===== config.mk =====
export PLATFORM = asap7
export DESIGN_NAME = data_change_logger
export DESIGN_NICKNAME = d
export VERILOG_FILES = /design/src/rtl/chg_log_pkg.sv /design/src/rtl/sync_fifo.sv /design/src/rtl/data_change_logger.sv
export SDC_FILE = /design/constraint.sdc
export NUM_CORES = 1
export LEC_CHECK = 0
export ABC_AREA = 1
export BUFFER_PORTS_ARGS = -buffer_cell BUFx4_ASAP7_75t_R
export CAP_MARGIN = 5
export CORE_MARGIN = 1.2
export CORE_UTILIZATION = 27
export CORNER = TC
export DETAILED_ROUTE_END_ITERATION = 12
export GPL_TIMING_DRIVEN = 0
export PLACE_DENSITY = 0.43
export SLEW_MARGIN = 20
export SYNTH_ARGS = -nofsm -noshare
export SYNTH_HDL_FRONTEND = slang
export SYNTH_HIERARCHICAL = 1
export SYNTH_MINIMUM_KEEP_SIZE = 0
export SYNTH_SLANG_ARGS = --single-unit

===== constraint.sdc =====
# times in ps, capacitances in fF
create_clock -name clk -period 1170 [get_ports clk]
set_clock_uncertainty 15 [all_clocks]
set_input_delay 234 -clock clk [delete_from_list [all_inputs] [get_ports clk]]
set_output_delay 234 -clock clk [all_outputs]
set_load 2 [all_outputs]

===== src/rtl/chg_log_pkg.sv =====
// Shared widths and {time, value} entry packing for data_change_logger.
// Entry macros take explicit widths so they serve any parameterisation of the logger.
package chg_log_pkg;
    localparam int DATA_W_DEF  = 4;
    localparam int TS_W_DEF    = 16;
    localparam int DEPTH_DEF   = 8;
    localparam int ENTRY_W_DEF = DATA_W_DEF + TS_W_DEF;
endpackage

`ifndef CHG_LOG_ENTRY_MACROS
`define CHG_LOG_ENTRY_MACROS
`define CHG_LOG_PACK(t, v) {(t), (v)}
`define CHG_LOG_VALUE(e, dw) e[(dw)-1:0]
`define CHG_LOG_TIME(e, dw, tw) e[(dw)+(tw)-1:(dw)]
`endif


===== src/rtl/sync_fifo.sv =====
// Single-clock FIFO with synchronous flush; head data is masked to zero while empty.
// A pop frees a slot in the same edge, so a full FIFO accepts a simultaneous push and pop.
module sync_fifo #(
    parameter int WIDTH = 20,
    parameter int DEPTH = 8
) (
    input  logic                     clk,
    input  logic                     rst_n,
    input  logic                     flush,
    input  logic                     push,
    input  logic                     pop,
    input  logic [WIDTH-1:0]         wdata,
    output logic [WIDTH-1:0]         rdata,
    output logic [$clog2(DEPTH):0]   count,
    output logic                     full,
    output logic                     empty
);
    localparam int AW = $clog2(DEPTH);

    logic [WIDTH-1:0] mem [DEPTH];
    logic [AW-1:0]    wr_ptr;
    logic [AW-1:0]    rd_ptr;
    logic             do_push;
    logic             do_pop;

    assign full    = (count == (AW+1)'(DEPTH));
    assign empty   = (count == '0);
    assign do_pop  = pop && !empty;
    assign do_push = push && (!full || do_pop);
    assign rdata   = empty ? '0 : mem[rd_ptr];

    always_ff @(posedge clk or negedge rst_n) begin
        if (!rst_n) begin
            wr_ptr <= '0;
            rd_ptr <= '0;
            count  <= '0;
        end else if (flush) begin
            wr_ptr <= '0;
            rd_ptr <= '0;
            count  <= '0;
        end else begin
            if (do_push) wr_ptr <= wr_ptr + 1'b1;
            if (do_pop)  rd_ptr <= rd_ptr + 1'b1;
            if (do_push && !do_pop)
                count <= count + 1'b1;
            else if (!do_push && do_pop)
                count <= count - 1'b1;
        end
    end

    // NOTE: storage has no reset; stale slots are never visible because rdata is masked when empty.
    always_ff @(posedge clk) begin
        if (do_push && !flush) mem[wr_ptr] <= wdata;
    end
endmodule


===== src/rtl/data_change_logger.sv =====
// Logs every change of data_in as a {timestamp, value} entry into a FIFO read via valid/ready.
// Define CHG_LOG_DELTA_EN to log saturating cycles since the previous logged change instead.
module data_change_logger
    import chg_log_pkg::*;
#(
    parameter int DATA_W = DATA_W_DEF,
    parameter int TS_W   = TS_W_DEF,
    parameter int DEPTH  = DEPTH_DEF
) (
    input  logic                     clk,
    input  logic                     rst_n,
    input  logic                     en,
    input  logic                     clear,
    input  logic [DATA_W-1:0]        data_in,
    output logic                     rd_valid,
    input  logic                     rd_ready,
    output logic [DATA_W-1:0]        rd_value,
    output logic [TS_W-1:0]          rd_time,
    output logic [$clog2(DEPTH):0]   count,
    output logic                     overflow
);
    localparam int ENTRY_W = DATA_W + TS_W;

    logic [TS_W-1:0]    ts;
    logic [TS_W-1:0]    log_time;
    logic [DATA_W-1:0]  prev;
    logic               armed;
    logic               change;
    logic               pop;
    logic               drop;
    logic               full;
    logic               empty;
    logic [ENTRY_W-1:0] head;

    assign change   = en && armed && (data_in != prev);
    assign pop      = rd_valid && rd_ready;
    assign drop     = change && full && !pop;
    assign rd_valid = !empty;
    assign rd_value = `CHG_LOG_VALUE(head, DATA_W);
    assign rd_time  = `CHG_LOG_TIME(head, DATA_W, TS_W);

    // NOTE: sequential state uses non-blocking assignments so every register samples pre-edge values.
    always_ff @(posedge clk or negedge rst_n) begin
        if (!rst_n) begin
            ts       <= '0;
            prev     <= '0;
            armed    <= 1'b0;
            overflow <= 1'b0;
        end else if (clear) begin
            ts       <= '0;
            prev     <= '0;
            armed    <= 1'b0;
            overflow <= 1'b0;
        end else begin
            ts <= ts + 1'b1;
            if (en && !armed) begin
                prev  <= data_in;
                armed <= 1'b1;
            end else if (change) begin
                prev <= data_in;
            end
            if (drop) overflow <= 1'b1;
        end
    end

`ifdef CHG_LOG_DELTA_EN
    // Delta reference restarts at baseline and on accepted entries only, never on drops.
    logic [TS_W-1:0] delta;

    always_ff @(posedge clk or negedge rst_n) begin
        if (!rst_n)
            delta <= '0;
        else if (clear)
            delta <= '0;
        else if ((en && !armed) || (change && !drop))
            delta <= TS_W'(1);
        else if (delta != '1)
            delta <= delta + 1'b1;
    end

    assign log_time = delta;
`else
    assign log_time = ts;
`endif

    sync_fifo #(
        .WIDTH (ENTRY_W),
        .DEPTH (DEPTH)
    ) u_fifo (
        .clk   (clk),
        .rst_n (rst_n),
        .flush (clear),
        .push  (change),
        .pop   (pop),
        .wdata (`CHG_LOG_PACK(log_time, data_in)),
        .rdata (head),
        .count (count),
        .full  (full),
        .empty (empty)
    );
endmodule


===== asap7_excerpts/config.mk =====
# Some lines of asap7/config.mk
# A value set with ?= is a default, which the design's own settings replace.
export DONT_USE_CELLS          = *x1p*_ASAP7* *xp*_ASAP7*
export DONT_USE_CELLS          += SDF* ICG*
export IO_PLACER_H             ?= M4
export IO_PLACER_V             ?= M5
export PLACE_DENSITY ?= 0.60
export MIN_ROUTING_LAYER       ?= M2
export MIN_CLK_ROUTING_LAYER   ?= M4
export MAX_ROUTING_LAYER       ?= M7

===== asap7_excerpts/tech.lef =====
# Some lines of asap7/lef/asap7_tech_1x_201209.lef
LAYER M1
  TYPE ROUTING ;
  DIRECTION VERTICAL ;
  PITCH 0.036 ;
  WIDTH 0.018 ;
END M1
LAYER M2
  TYPE ROUTING ;
  DIRECTION HORIZONTAL ;
  WIDTH 0.018 ;
  PITCH 0.045 0.036 ;
END M2
LAYER M3
  TYPE ROUTING ;
  DIRECTION VERTICAL ;
  PITCH 0.036 ;
  WIDTH 0.018 ;
END M3
LAYER M4
  TYPE ROUTING ;
  DIRECTION HORIZONTAL ;
  PITCH 0.048 ;
  WIDTH 0.024 ;
END M4
LAYER M5
  TYPE ROUTING ;
  DIRECTION VERTICAL ;
  PITCH 0.048 ;
  WIDTH 0.024 ;
END M5
LAYER M6
  TYPE ROUTING ;
  DIRECTION HORIZONTAL ;
  PITCH 0.064 ;
  WIDTH 0.032 ;
END M6
LAYER M7
  TYPE ROUTING ;
  DIRECTION VERTICAL ;
  PITCH 0.064 ;
  WIDTH 0.032 ;
  TYPE ROUTING ;
  DIRECTION VERTICAL ;
END M7
# Some lines of asap7/lef/asap7sc7p5t_28_R_1x_220121a.lef
SITE asap7sc7p5t
  CLASS CORE ;
  SIZE 0.054 BY 0.270 ;
END asap7sc7p5t

===== asap7_excerpts/setRC.tcl =====
# Some lines of asap7/setRC.tcl
# kohm/um and fF/um, for estimates until the routed wires are extracted.
set_layer_rc -layer M2 -resistance 4.62311E-02 -capacitance 1.84542E-01
set_layer_rc -layer M3 -resistance 3.63251E-02 -capacitance 1.53955E-01
set_layer_rc -layer M4 -resistance 2.03083E-02 -capacitance 1.89434E-01
set_layer_rc -layer M5 -resistance 1.93005E-02 -capacitance 1.71593E-01
set_layer_rc -layer M6 -resistance 1.18619E-02 -capacitance 1.76146E-01
set_layer_rc -layer M7 -resistance 1.25311E-02 -capacitance 1.47030E-01
set_wire_rc -signal -resistance 3.23151E-02 -capacitance 1.73323E-01
set_wire_rc -clock -resistance 5.13971E-02 -capacitance 1.44549E-01

===== asap7_excerpts/cells.lib =====
/* Excerpt of the cell library that the flow read, with its values unchanged. It holds, for a
   selection of cell families, the type with the most instances after synthesis (run 1). Some cells
   of the worst setup path after synthesis (run 1) are included. Some of that path's arcs have their
   delay table, with only the index points near the path's slews and loads. Where several tables fit
   an arc's edges, the slowest sets its delay; tables that set no delay on this path are left out.
   All files have the units and conditions of the first. Other cells, attributes and tables are
   omitted. */
/* asap7/lib/NLDM/asap7sc7p5t_AO_RVT_TT_nldm_211120.lib.gz */
library (asap7sc7p5t_AO_RVT_TT_nldm_211120) {
  delay_model : table_lookup;
  capacitive_load_unit (1,ff);
  leakage_power_unit : "1pW";
  time_unit : "1ps";
  voltage_unit : "1V";
  nom_temperature : 25;
  nom_voltage : 0.7;
  operating_conditions (PVT_0P7V_25C) {
    process : 1;
    temperature : 25;
    voltage : 0.7;
  }
  lu_table_template (delay_template_7x7_x1) {
    variable_1 : input_net_transition;
    variable_2 : total_output_net_capacitance;
  }
  cell (AO21x2_ASAP7_75t_R) {
    area : 0.10206;
    leakage_power () {
      value : 173.034;
    }
    pin (Y) {
      direction : output;
      function : "(A1 * A2) + (B)";
      max_capacitance : 92.16;
    }
    pin (A1) {
      direction : input;
      capacitance : 0.556339;
      rise_capacitance : 0.556339;
      fall_capacitance : 0.548766;
    }
    pin (A2) {
      direction : input;
      capacitance : 0.5718;
      rise_capacitance : 0.5718;
      fall_capacitance : 0.571398;
    }
    pin (B) {
      direction : input;
      capacitance : 0.572446;
      rise_capacitance : 0.565206;
      fall_capacitance : 0.572446;
    }
  }
  cell (AOI21x1_ASAP7_75t_R) {
    area : 0.11664;
    pin (Y) {
      direction : output;
      function : "(!A1 * !B) + (!A2 * !B)";
      max_capacitance : 23.04;
      timing () {
        related_pin : "B";
        timing_sense : negative_unate;
        timing_type : combinational;
        when : "(A1 * !A2)";
        cell_rise (delay_template_7x7_x1) {
          index_1 ("10, 20, 40, 80");
          index_2 ("2.88, 5.76");
          values ( \
            "20.4118, 31.6265", \
            "23.5692, 34.8207", \
            "30.0869, 41.5055", \
            "39.5375, 54.1464" \
          );
        }
      }
    }
    pin (A1) {
      direction : input;
      capacitance : 1.11252;
      rise_capacitance : 1.09883;
      fall_capacitance : 1.11252;
    }
    pin (A2) {
      direction : input;
      capacitance : 0.963289;
      rise_capacitance : 0.963289;
      fall_capacitance : 0.962465;
    }
    pin (B) {
      direction : input;
      capacitance : 1.13437;
      rise_capacitance : 1.13437;
      fall_capacitance : 1.1324;
    }
  }
}
/* asap7/lib/NLDM/asap7sc7p5t_INVBUF_RVT_TT_nldm_220122.lib.gz */
library (asap7sc7p5t_INVBUF_RVT_TT_nldm_211120) {
  lu_table_template (delay_template_7x7_x1) {
    variable_1 : input_net_transition;
    variable_2 : total_output_net_capacitance;
  }
  cell (BUFx3_ASAP7_75t_R) {
    area : 0.08748;
    pin (Y) {
      direction : output;
      function : "A";
      max_capacitance : 92.16;
      timing () {
        related_pin : "A";
        timing_sense : positive_unate;
        timing_type : combinational;
        cell_rise (delay_template_7x7_x1) {
          index_1 ("10, 20, 40");
          index_2 ("2.88, 5.76");
          values ( \
            "19.5031, 23.7218", \
            "22.7706, 26.961", \
            "28.069, 32.3295" \
          );
        }
      }
    }
    pin (A) {
      direction : input;
      capacitance : 0.62959;
      rise_capacitance : 0.62959;
      fall_capacitance : 0.629566;
    }
  }
  cell (INVx1_ASAP7_75t_R) {
    area : 0.04374;
    pin (Y) {
      direction : output;
      function : "!A";
      max_capacitance : 46.08;
      timing () {
        related_pin : "A";
        timing_sense : negative_unate;
        timing_type : combinational;
        cell_fall (delay_template_7x7_x1) {
          index_1 ("40, 80, 160");
          index_2 ("1.44, 2.88");
          values ( \
            "17.8226, 24.5832", \
            "23.7179, 33.1966", \
            "31.2389, 44.3655" \
          );
        }
      }
    }
    pin (A) {
      direction : input;
      capacitance : 0.619928;
      rise_capacitance : 0.619928;
      fall_capacitance : 0.619647;
    }
  }
}
/* asap7/lib/NLDM/asap7sc7p5t_SEQ_RVT_TT_nldm_220123.lib */
library (asap7sc7p5t_SEQ_RVT_TT_nldm_220123) {
  cell (DFFHQNx1_ASAP7_75t_R) {
    area : 0.2916;
    leakage_power () {
      value : 229.737;
    }
    pin (QN) {
      direction : output;
      function : "IQN";
      max_capacitance : 46.08;
    }
    pin (CLK) {
      direction : input;
      capacitance : 0.474736;
      rise_capacitance : 0.474467;
      fall_capacitance : 0.474736;
    }
    pin (D) {
      direction : input;
      capacitance : 0.558822;
      rise_capacitance : 0.558822;
      fall_capacitance : 0.555706;
    }
    ff (IQN,IQNN) {
      clocked_on : "CLK";
      next_state : "!D";
    }
  }
}
/* asap7/lib/NLDM/asap7sc7p5t_SIMPLE_RVT_TT_nldm_211120.lib.gz */
library (asap7sc7p5t_SIMPLE_RVT_TT_nldm_211120) {
  lu_table_template (delay_template_7x7_x1) {
    variable_1 : input_net_transition;
    variable_2 : total_output_net_capacitance;
  }
  cell (AND3x4_ASAP7_75t_R) {
    area : 0.20412;
    pin (Y) {
      direction : output;
      function : "(A * B * C)";
      max_capacitance : 184.32;
      timing () {
        related_pin : "A";
        timing_sense : positive_unate;
        timing_type : combinational;
        cell_rise (delay_template_7x7_x1) {
          index_1 ("10, 20, 40, 80, 160");
          index_2 ("2.88, 5.76, 11.52");
          values ( \
            "26.796, 30.8637, 37.8794", \
            "29.6881, 33.8923, 40.8977", \
            "35.2086, 39.3627, 46.4841", \
            "42.6614, 46.9488, 54.1001", \
            "52.6757, 57.114, 64.2674" \
          );
        }
      }
    }
    pin (A) {
      direction : input;
      capacitance : 0.994911;
      rise_capacitance : 0.993495;
      fall_capacitance : 0.994911;
    }
    pin (B) {
      direction : input;
      capacitance : 0.952843;
      rise_capacitance : 0.952843;
      fall_capacitance : 0.916372;
    }
    pin (C) {
      direction : input;
      capacitance : 0.984791;
      rise_capacitance : 0.984791;
      fall_capacitance : 0.947261;
    }
  }
  cell (NOR2x1_ASAP7_75t_R) {
    area : 0.08748;
    leakage_power () {
      value : 82.0628;
    }
    pin (Y) {
      direction : output;
      function : "(!A * !B)";
      max_capacitance : 46.08;
    }
    pin (A) {
      direction : input;
      capacitance : 1.00136;
      rise_capacitance : 0.963743;
      fall_capacitance : 1.00136;
    }
    pin (B) {
      direction : input;
      capacitance : 1.01718;
      rise_capacitance : 1.01718;
      fall_capacitance : 1.01471;
    }
  }
  cell (XNOR2x1_ASAP7_75t_R) {
    area : 0.17496;
    pin (Y) {
      direction : output;
      function : "(A * B) + (!A * !B)";
      max_capacitance : 46.08;
      timing () {
        related_pin : "B";
        timing_sense : positive_unate;
        timing_type : combinational;
        when : "A";
        cell_rise (delay_template_7x7_x1) {
          index_1 ("5, 10");
          index_2 ("0.72, 1.44");
          values ( \
            "19.3658, 21.4455", \
            "20.511, 22.589" \
          );
        }
      }
    }
    pin (A) {
      direction : input;
      capacitance : 1.51956;
      rise_capacitance : 1.48636;
      fall_capacitance : 1.51956;
    }
    pin (B) {
      direction : input;
      capacitance : 1.51635;
      rise_capacitance : 1.50544;
      fall_capacitance : 1.51635;
    }
  }
}

# Yosys cells after proc, flatten, opt, wreduce, memory -nomap -nowiden
# Memories as Yosys holds them, arrays and structs flattened.
# Cells that the tools add are included.
classes:
  add_sub_neg: 5
  n_eq_ne: 2
  n_mux: 18
  reduce_logical: 26
ops:
  columns: ["cell", "count"]
  rows:
  - ["$mux 4", 6]
  - ["$mux 20", 1]
  - ["$add 16x1->16 const B", 1]
  - ["$mux 16", 1]
  - ["$mux 3", 4]
  - ["$logic_and 1x1->1", 11]
  - ["$reduce_bool 2->1", 4]
  - ["$logic_not 1->1", 7]
  - ["$add 3x1->3 const B", 2]
  - ["$mux 1", 6]
  - ["$reduce_bool 3->1", 2]
  - ["$add 4x1->4 const B", 1]
  - ["$eq 4x4->1 const B", 1]
  - ["$logic_not 4->1", 1]
  - ["$ne 4x4->1", 1]
  - ["$sub 4x1->4 const B", 1]
  - ["$logic_or 1x1->1", 1]
totals:
  reg_bits: 32
  ramBits: 160
  input_bits: 9
  out_inout_bits: 26
  word_cells: 59
  n_memories: 1
mem_list:
  columns: ["memory", "words", "width", "rd", "rd_ports_with_merged_regs", "wr", "line", "source"]
  rows:
  - ["u_fifo.mem", 8, 20, 1, 0, 1, "sync_fifo.sv:20", "logic [WIDTH-1:0] mem [DEPTH];"]

# Depth between registers and ports, before layout
# Gate-level depths: netlist (run 1).
logic_depth:
  depth_word: 11
  mapped_depth: 13

# Cells and area by module
# Netlist (run 1), hierarchy kept.
by_module_without_submodules:
  columns: ["mod", "n_inst", "cells_each", "area_per_inst_um2", "seq_area_each_um2"]
  rows:
  - ["sync_fifo", 1, 812, 116.392, 50.447]
  - ["data_change_logger", 1, 158, 21.170, 8.340]

# Worst setup path after synthesis (run 1)
# OpenSTA, ideal clock, no wires.
synth_timing:
  path_type: "in2reg"
  startpoint: "in data_in[3]"
  endpoint: "mem u_fifo.mem[4][4]"
  setup_time_ps: 19.1
  t_arrival_ps: 481.0
  slack_ps: 654.9
  path_stages: 9
  n_path_buf: 1
  cell_sequence: "XNOR2x1 NOR2x1 AOI21x1 INVx1 AOI21x1 AND3x4 AND3x4 BUFx3 AO21x2"
synth_between:
  elab_chain_cells: 6
synth_lines:
  columns: ["item", "line", "source"]
  rows:
  - ["from (decl)", "data_change_logger.sv:14", "input logic [DATA_W-1:0] data_in,"]
  - ["$ne 4x4->1", "data_change_logger.sv:35", "assign change = en && armed && (data_in != prev);"]
  - ["$logic_and 1x1->1", "data_change_logger.sv:35", null]
  - ["net change", "data_change_logger.sv:28", "logic change;"]
  - ["$logic_and 1x1->1", "sync_fifo.sv:29", "assign do_push = push && (!full || do_pop);"]
  - ["$logic_and 1x1->1", "sync_fifo.sv:53", "if (do_push && !flush) mem[wr_ptr] <= wdata;"]
  - ["$mux 1", "sync_fifo.sv:53", null]
  - ["$mux 1 (not written as such)", "sync_fifo.sv:53", null]
  - ["to (decl)", "sync_fifo.sv:20", null]
# The timed path passes the listed nets, and every way through them passes these cells.

# Worst setup path after layout (run 1)
layout_timing:
  startpoint: "reg u_fifo.rd_ptr[1]"
  endpoint: "out rd_time[5]"
layout_between:
  elab_chain_cells: 2
layout_lines:
  columns: ["item", "line", "source"]
  rows:
  - ["from (decl)", "sync_fifo.sv:22", "logic [AW-1:0] rd_ptr;"]
  - ["from (signal assigned)", "sync_fifo.sv:43", "if (do_pop) rd_ptr <= rd_ptr + 1'b1;"]
  - ["$mem_v2 8x20", null, null]
  - ["$mux 20", "sync_fifo.sv:30", "assign rdata = empty ? '0 : mem[rd_ptr];"]
  - ["to (decl)", "data_change_logger.sv:18", "output logic [TS_W-1:0] rd_time,"]
# Every way passes these cells.

# The excerpt's cells in the synthesized netlist (run 1)
synth_cells_by_type:
  columns: ["cell", "count", "area_um2"]
  rows:
  - ["NOR2x1", 189, 16.534]
  - ["DFFHQNx1", 160, 46.656]
  - ["AO21x2", 160, 16.330]
  - ["INVx1", 41, 1.793]
  - ["BUFx3", 17, 1.487]
  - ["AND3x4", 10, 2.041]
  - ["AOI21x1", 8, 0.933]
  - ["XNOR2x1", 4, 0.700]
  - ["other types (28)", 381, 51.088]
  - ["all cells", 970, 137.562]

# Slew, load and delay along the worst setup path after synthesis (run 1)
# OpenSTA, ideal clock, no wires.
synth_launch:
  path_type: "in2reg"
  port_arrival_ps: 234.0
synth_path_arcs:
  columns: ["cell", "arc", "edge_in_out", "in_slew_ps", "fanout", "load_fF", "cell_delay_ps"]
  rows:
  - ["XNOR2x1", "B->Y", "rise->rise", 0.0, 1, 0.96, 18.9]
  - ["NOR2x1", "A->Y", "rise->fall", 23.8, 1, 1.11, 16.1]
  - ["AOI21x1", "A1->Y", "fall->rise", 16.3, 7, 6.67, 36.2]
  - ["INVx1", "A->Y", "rise->fall", 63.6, 2, 1.60, 22.2]
  - ["AOI21x1", "B->Y", "fall->rise", 24.9, 5, 4.52, 31.6]
  - ["AND3x4", "A->Y", "rise->rise", 47.1, 4, 3.97, 38.1]
  - ["AND3x4", "A->Y", "rise->rise", 17.6, 4, 5.94, 33.4]
  - ["BUFx3", "A->Y", "rise->rise", 22.1, 10, 5.72, 27.5]
  - ["AO21x2", "A2->Y", "rise->rise", 21.0, 1, 0.56, 22.9]
synth_capture:
  t_arrival_ps: 481.0
  required_ps: 1135.9
  slack_ps: 654.9

==> run summary, run 1 <==
Sw Ratio: 29.6%
CP startpoint kind: flop
# IOs: 35
CORE AREA: 505 µm²
Status: finished, final reports clean
Root buffer cell: BUFx8
Die Width: 25.0 µm
Post-route DRC: 0
Netlist cell types: 36
DR iter-0 viols: 164
Yosys reg bits: 192
1st-pass router iterations: 4
Fin crit period: 682 ps
Vias: 8538
CTS Hold Bufs: 0
Arrival time of the worst setup path: 433 ps
Hold Path Class: reg -> reg
Fin. Hold Viols: 0
CTS tree: built
Pwr dens: 4220 nW/µm²
Setup Fix Bufs, Post-CTS: 0
Number of max-cap violations: 0
Max Buffers Root-to-Sink: 2
Worst vdd ir: 0.00115 V
Fmax: 1470 MHz
Via/cell ratio: 6.93
Slew headroom: 69.6%
Placed insts: 1200
First-pass GRT wire length: 4.74 mm
Least-Margin Pin Slew: 97.2 ps
ANT cells: 0
Sequential share of power: 35.2%
P_sw: 194 µW
Initial Util: 27.3%
Drt wl/cell: 2.59 µm
Critical-path maximum fanout: 10
Warnings from Yosys: 33
Pleak: 156 nW
Logic pwr share: 30.7%
Hold_ws: 43.7 ps
Largest net degree at the start of global routing: 33
Die Span Y: 25.0 µm
Synth top area share: 33.9%
Mean Syn Cell Area: 0.142 µm²
CP Data Required Time: 921 ps
Final worst path period share: 58.3%
Post-Syn Instances: 970
Num rows: 83
Synth Cell Area: 138 µm²
DP HPWL: 2.36 mm
Cts bufs inserted: 17
Power Internal: 461 µW
Biggest area consumer among synthesized cells: DFFHQNx1
Clock power frac: 34.1%
Clock transition at the registers of the reported paths: 15 ps
PnR worst setup slack: 488 ps
Main synth FF type: DFFHQNx1
Die area: 624 µm²
Overall routing resource usage: 6.36%
I/O Buffers: 34
Number of global-route vias before repair: 7747
Non-filler cells, final: 1232
Share of cells above drive strength 1: 40.2%
Setup Total Neg Slack: 0 ps
GRT overflow: 0
RSZ-0062 raised after global routing: false
Number of max-slew violations in the final report: 0
Placer Congestion: 0.529
Async SR Flop Fraction: 16.7%
Post-route ant nets: 0
Layout area overhead: 12.9%
# setup viols final: 0
Place WS: 570 ps
WS Path Type: reg -> out
Post-Route WL: 3.19 mm
Clk sinks: 192
Clock Latency Late Sink: 82 ps
Sequential share of the synthesized area: 42.7%
CTS resizes: 0
H-tree Lvls: 4
Nets: 1062
CP endpoint kind: primary output
Synth area leaders: DFFHQNx1, NOR2x1, AO21x2, DFFASRHQNx1, OA21x2
## power by group through the flow
stage	Clock, mW	Combinational, mW	Sequential (mW)
2_1_floorplan	0	0.149	0.235
3_3_place_gp	0	0.204	0.236
3_5_place_dp	0	0.204	0.236
4_1_cts	0.227	0.204	0.231
5_1_grt	0.234	0.213	0.232
6_report	0.224	0.201	0.231
## kinds of logic after synthesis
kind of cell | count (synthesis) | share of synthesized area [%]
buffers and inverters | 113 | 7.59
AOI/OAI and AO/OA | 381 | 29.2
DFF | 192 | 42.7
xor gates and xnor gates | 11 | 1.32
other | 2 | 0.0636
and+or+nand+nor | 270 | 19.0
adders and majority gates | 1 | 0.0954
## metrics by stage
step           area [µm²]  utilization, %  power, mW
2_1_floorplan         139               -      0.384
3_3_place_gp          147            29.2      0.440
3_5_place_dp          147            29.2      0.440
4_1_cts               155            30.8      0.663
5_1_grt               155            30.8      0.678
6_report              155            30.8      0.656
## synthesized netlist by cell type (2+ instances only)
cell type / n
AND2x2: 12
AND3x1: 11
AND3x4: 10
AO21x1: 90
AO21x2: 160
AOI21x1: 8
AOI221x1: 20
BUFx12f: 16
BUFx2: 27
BUFx3: 17
BUFx4f: 3
DFFASRHQNx1: 32
DFFHQNx1: 160
INVx1: 41
INVx2: 6
INVx3: 2
NAND2x1: 20
NAND2x2: 8
NAND3x1: 6
NOR2x1: 189
NOR2x2: 5
OA211x2: 5
OA21x2: 81
OAI21x1: 14
OAI22x1: 2
OR3x1: 6
TIEHIx1: 2
XNOR2x1: 4
XOR2x2: 6
## critical path, stage by stage, from the launching register on
cell and delay (ps):
DFFASRHQNx1 84, INVx1 41, NAND2x1 52, BUFx2 51, OA21x2 31, OA21x2 24
AOI221x1 22, BUFx4 37
## per-layer routing
metal	GRT usage (%)	part of all wire [%]	wire, µm
M7	0	0	0
M6	0	0	0
M5	1.53	1.8	56
M4	1.74	3.5	113
M3	12.0	47	1480
M2	15.8	48	1530
## sequential cells by signal (all words and copies together) (netlist names)
signal	count
armed	1
u_fifo/wr_ptr	3
overflow	1
prev	4
log_time	16
u_fifo/mem	160
u_fifo/count	4
u_fifo/rd_ptr	3
## layout make-up
class,count,area [µm²]
Buffer,64,8.15
Sequential cell,192,58.8
Inverter,49,2.29
Clock inverter,3,0.219
Clock buffer,29,7.87
Tap cell,166,4.84
Fill cell,2275,349
Tie cell,32,1.40
Timing Repair Buffer,34,3.47
Multi-Input combinational cell,663,68.2
## layout by cell type, fill, tap and decap left out, types with 2 or more instances in the layout
master,count
TIEHIx1,32
NOR2x1,189
OAI21x1,14
BUFx24,2
OA21x2,81
AOI221x1,20
INVx1,41
BUFx4f,7
DFFHQNx1,160
OA211x2,5
INVx3,5
NOR2x2,5
AND2x2,12
OAI22x1,2
NAND2x1,20
BUFx12f,16
AO21x1,90
BUFx3,17
BUFx2,27
XOR2x2,6
XNOR2x1,4
AND3x1,11
AND3x4,10
DFFASRHQNx1,32
NAND2x2,8
AO21x2,160
INVx2,6
BUFx16f,16
BUFx4,34
OR3x1,6
AOI21x1,8
BUFx10,6
NAND3x1,6
## path summary, 6_finish.rpt
check                      depth (start not counted)  slack [ps]          endpoint              from
hold / removal                                     1          44          overflow          overflow
hold reg to reg                                    1          44          overflow          overflow
max in group asynchronous                          1         953           prev[2]             rst_n
min in group asynchronous                          1         148       log_time[6]             rst_n
setup reg to reg                                  10         737  u_fifo/mem[6][2]   u_fifo/count[3]
setup / recovery                                   7         488        rd_time[5]  u_fifo/rd_ptr[1]
No activity file was read; power rests on OpenSTA's default activity.
==> run 2, diff against run 1 <==
--- a/config.mk
+++ b/config.mk
@@ -13,7 +13,7 @@
 export CORNER = TC
 export DETAILED_ROUTE_END_ITERATION = 12
 export GPL_TIMING_DRIVEN = 0
-export PLACE_DENSITY = 0.43
+export PLACE_DENSITY = 0.44
 export SLEW_MARGIN = 20
 export SYNTH_ARGS = -nofsm -noshare
 export SYNTH_HDL_FRONTEND = slang
==> constraint.sdc (replaced) <==
# times in ps, capacitances in fF
create_clock -name clk -period 584 [get_ports clk]
set_clock_uncertainty 15 [all_clocks]
set_input_delay 116.8 -clock clk [delete_from_list [all_inputs] [get_ports clk]]
set_output_delay 116.8 -clock clk [all_outputs]
set_load 2 [all_outputs]
==> run summary, run 2 (synthesis gave the netlist of run 1 again) <==
Status: finished, final reports clean
DR iter-0 viols: 150
Fin. Hold Viols: 0
Slowest cell on crit path: DFFASRHQNx1
I/O Buffers: 34
Number of max-slew violations in the final report: 0
CP bufs+invs: 3
Post-Route WL: 3.12 mm
Final Util: 30.7%
Share of cells above drive strength 1: 40.2%
CORE AREA: 505 µm²
Number of max-cap violations: 0
Critical path, cell by cell: INVx1 -> NAND2x2 -> BUFx2 -> OA21x2 -> OA21x2 -> AOI221x1 -> BUFx4
Post-DP Area: 147 µm²
Filler Cell Count: 2289
Multi-input gate area: 68.3 µm²
CP endpoint kind: primary output
DP HPWL: 2.33 mm
Crit-path leading delay family: buffers and inverters
Critical-path maximum fanout: 10
H-tree Lvls: 4
Placed insts: 1200
Arrival time of the worst setup path: 416 ps
DR WL M3: 1.48 mm
WS Path Type: reg -> out
Pwr dens: 8370 nW/µm²
Via/cell ratio: 6.91
1st-pass router iterations: 4
Post-route cell area: 155 µm²
Hold_ws: 32.7 ps
Sw Ratio: 29.9%
Overall routing resource usage: 6.17%
Largest net degree at the start of global routing: 33
Commonest non-fill, non-tap cells in the layout: NOR2x1, AO21x2, DFFHQNx1
Worst vdd ir: 0.00264 V
Total power: 1.30 mW
First-pass GRT wire length: 4.68 mm
Hold Path Class: in -> async
Place WS: 103 ps
# setup viols final: 0
PnR worst setup slack: 36.4 ps
Clock transition at the registers of the reported paths: 16 ps
CTS Hold Bufs: 0
CTS tree: built
GRT overflow: 0
Most common cell after layout, fill and taps aside: NOR2x1
Cts bufs inserted: 17
RSZ-0062 raised after global routing: false
Post-route DRC: 0
M2 wire length: 1.49 mm
Placer Congestion: 0.535
Die Width: 25.0 µm
Initial Util: 27.3%
Register area: 58.8 µm²
Logic pwr share: 31.0%
Max incr delay on CP: 84 ps
CP startpoint kind: flop
Max Buffers Root-to-Sink: 2
Max FFs per register: 160
Non-filler cells, final: 1231
Root buffer cell: BUFx8
Number of global-route vias before repair: 7848
Sequential share of power: 35.6%
CP Data Required Time: 452 ps
Num rows: 83
Top sig layer: M5
Power Internal: 910 µW
Clock power frac: 33.4%
Die Span Y: 25.0 µm
Vias: 8502
Drt wl/cell: 2.54 µm
P_sw: 388 µW
Final worst path period share: 93.8%
Die area: 624 µm²
ANT cells: 0
Pleak: 156 nW
Worst r2r path cells: 11
Most frequent cell on the critical path: OA21x2
Wire length on M4: 99 µm
Fin crit period: 548 ps
Layout area overhead: 12.7%
Slew headroom: 70.6%
Clock Latency Late Sink: 80 ps
Biggest register: u_fifo/mem
Clk sinks: 192
Setup Total Neg Slack: 0 ps
Post-route ant nets: 0
Least-Margin Pin Slew: 94.1 ps
Instance count on the critical path: 7
Nets: 1062
# IOs: 35
Fmax: 1830 MHz
[run 2: cell types whose count changed in the layout (fill, tap and decap cells not counted)]
cell / previous run / this run
BUFx10: 6 / 1
NAND2x1: 20 / 19
INVx3: 5 / 4
NAND2x2: 8 / 9
INVx5: 0 / 2
BUFx2: 27 / 29
BUFx24: 2 / 3
[run 2: worst register-to-register path, stage by stage, from the launching register on]
cell         delay (ps)
DFFASRHQNx1          58
BUFx4f               28
NAND2x1              21
NOR2x2               24
BUFx2                48
NOR2x1               26
INVx1                22
AOI21x1              35
AND3x4               42
AND3x4               37
BUFx3                34
AO21x2               29
[run 2: cell type report]
type	instances	share of cell area (%)
Multi-Input combinational cell	663	44.1
Sequential cell	192	37.9
Buffer	64	5.26
Clock buffer	27	4.80
Tap cell	166	3.12
Timing Repair Buffer	34	2.24
Inverter	49	1.48
Tie cell	32	0.903
Clock inverter	4	0.226
[run 2: power by group through the flow]
stage / Combinational, mW / Clock [mW] / Sequential (mW)
floorplan: 0.298 / 0 / 0.470
detailed placement: 0.408 / 0 / 0.473
CTS: 0.409 / 0.440 / 0.463
finish: 0.402 / 0.433 / 0.463
global route: 0.426 / 0.451 / 0.464
global placement: 0.408 / 0 / 0.473
[run 2: per-layer routing]
metal / vias up / GRT usage (%)
M1: 3399 / -
M2: 4865 / 15.3
M3: 200 / 12.1
M4: 38 / 1.41
M5: 0 / 1.29
M6: 0 / 0
M7: - / 0
[run 2: timing repair]
item                                    CTS  global route
endpoints found under the setup margin    0             2
resized for setup                         0             1
setup buffers                             0             0
[run 2: worst paths after layout]
path	slack [ps]	startpoint	end
min in group clk	44	overflow	overflow
worst min register to register	44	overflow	overflow
max in group asynchronous	485	rst_n	u_fifo/wr_ptr[2]
worst min-delay path	33	rst_n	log_time[7]
worst max register to register	150	u_fifo/count[2]	u_fifo/mem[7][4]
worst max-delay path	36	u_fifo/rd_ptr[1]	rd_time[5]
==> run 3, diff against run 2 <==
--- a/config.mk
+++ b/config.mk
@@ -13,7 +13,7 @@
 export CORNER = TC
 export DETAILED_ROUTE_END_ITERATION = 12
 export GPL_TIMING_DRIVEN = 0
-export PLACE_DENSITY = 0.44
+export PLACE_DENSITY_LB_ADDON = 0.08
 export SLEW_MARGIN = 20
 export SYNTH_ARGS = -nofsm -noshare
 export SYNTH_HDL_FRONTEND = slang
==> run summary, run 3 (synthesis gave the netlist of run 1 again) <==
CTS Hold Bufs: 0
Critical Path Source: u_fifo/rd_ptr[1]
First-pass GRT wire length: 4.92 mm
WS Path Type: reg -> out
Hold Path Class: in -> async
Non-filler cells, final: 1232
Least-Margin Pin Slew: 97.8 ps
Fin. Hold Viols: 0
Logic pwr share: 30.8%
Final worst path period share: 94.5%
DR WL M3: 1.53 mm
Pwr dens: 8450 nW/µm²
I/O Buffers: 34
Drt wl/cell: 2.72 µm
Clock power frac: 34.0%
Share of cells above drive strength 1: 40.2%
Hold_ws: 32.1 ps
Power Internal: 919 µW
Pleak: 156 nW
Critical path, cell by cell: INVx1 -> NAND2x2 -> BUFx2 -> OA21x2 -> OA21x2 -> AOI221x1 -> BUFx4
Max FFs per register: 160
RSZ-0062 raised after global routing: false
Total power: 1.31 mW
Sw Ratio: 29.9%
Number of max-cap violations: 0
CP startpoint kind: flop
P_sw: 393 µW
Number of global-route vias before repair: 7820
M2 wire length: 1.63 mm
DP HPWL: 2.45 mm
Number of max-slew violations in the final report: 0
H-tree Lvls: 4
Slowest cell on crit path: DFFASRHQNx1
CP endpoint kind: primary output
Slew headroom: 69.4%
Setup Total Neg Slack: 0 ps
Clock Latency Late Sink: 83 ps
Post-route DRC: 0
Commonest non-fill, non-tap cells in the layout: NOR2x1, AO21x2, DFFHQNx1
ANT cells: 0
DR iter-0 viols: 190
CORE AREA: 505 µm²
Critical-path maximum fanout: 10
Fin crit period: 552 ps
Status: finished, final reports clean
Post-route ant nets: 0
Max incr delay on CP: 83 ps
Setup Fix Bufs, Post-CTS: 0
Die Span Y: 25.0 µm
Max Buffers Root-to-Sink: 2
Sequential share of power: 35.3%
Cts bufs inserted: 17
Worst vdd ir: 0.00231 V
Vias: 8613
Largest net degree at the start of global routing: 33
Most common cell after layout, fill and taps aside: NOR2x1
Die Width: 25.0 µm
Most frequent cell on the critical path: OA21x2
Root buffer cell: BUFx8
Overall routing resource usage: 6.71%
GRT overflow: 0
1st-pass router iterations: 4
Wire length on M4: 126 µm
Placed insts: 1200
Fmax: 1810 MHz
Clock transition at the registers of the reported paths: 15 ps
Arrival time of the worst setup path: 420 ps
PnR worst setup slack: 32.0 ps
Top sig layer: M5
Die area: 624 µm²
R2R Path Start: u_fifo/count[1]
CP Data Required Time: 452 ps
Place WS: 94.5 ps
Filler Cell Count: 2312
Nets: 1062
Initial Util: 27.3%
Post-Route WL: 3.35 mm
Biggest register: u_fifo/mem
# IOs: 35
CTS tree: built
Layout area overhead: 12.8%
Clk sinks: 192
Placer Congestion: 0.523
# setup viols final: 0
Via/cell ratio: 6.99
Num rows: 83
## run 3: stage by stage
step / utilization, % / instance area (µm²)
floorplan: - / 139
global placement: 29.2 / 147
detailed placement: 29.2 / 147
CTS: 30.8 / 155
global route: 30.8 / 155
finish: 30.8 / 155
## run 3: worst max-delay path, delay by kind of cell (launching register included)
family | cells | cell delay [ps]
AOI/OAI and AO/OA | 3 | 77
buffers and inverters | 3 | 131
DFF | 1 | 83
and+or+nand+nor | 1 | 39
## run 3: worst paths after layout
check / end / slack, ps / cells after the start
min in group clk: overflow / 43 / 1
max: rd_time[5] / 32 / 7
min reg2reg: overflow / 43 / 1
max reg2reg: u_fifo/count[3] / 151 / 13
max in group asynchronous: armed / 486 / 1
min: log_time[7] / 32 / 1
## run 3: per-layer routing
layer	vias up	GRT usage [%]
M7	-	0
M3	219	12.2
M4	46	1.99
M5	0	1.58
M1	3402	-
M6	0	0
M2	4946	17.1
## run 3: layout make-up
type                            count  area (µm²)  area share (%)
Tie cell                           32        1.40           0.902
Inverter                           49        2.29            1.47
Clock inverter                      4       0.321           0.207
Tap cell                          166        4.84            3.12
Buffer                             64        8.15            5.25
Timing Repair Buffer               34        3.47            2.24
Multi-Input combinational cell    663        68.3            44.0
Clock buffer                       28        7.67            4.94
Sequential cell                   192        58.8            37.9
## run 3: power groups by stage
stage               combinational (mW)  clock, mW  sequential, mW
floorplan                        0.298          0           0.470
global placement                 0.410          0           0.473
detailed placement               0.409          0           0.473
CTS                              0.411      0.453           0.463
global route                     0.428      0.466           0.465
finish                           0.404      0.446           0.463
## run 3: what timing repair did
action,CTS,global route
endpoints found under the setup margin,0,8
endpoints found under the hold margin,0,0
resized for setup,0,1
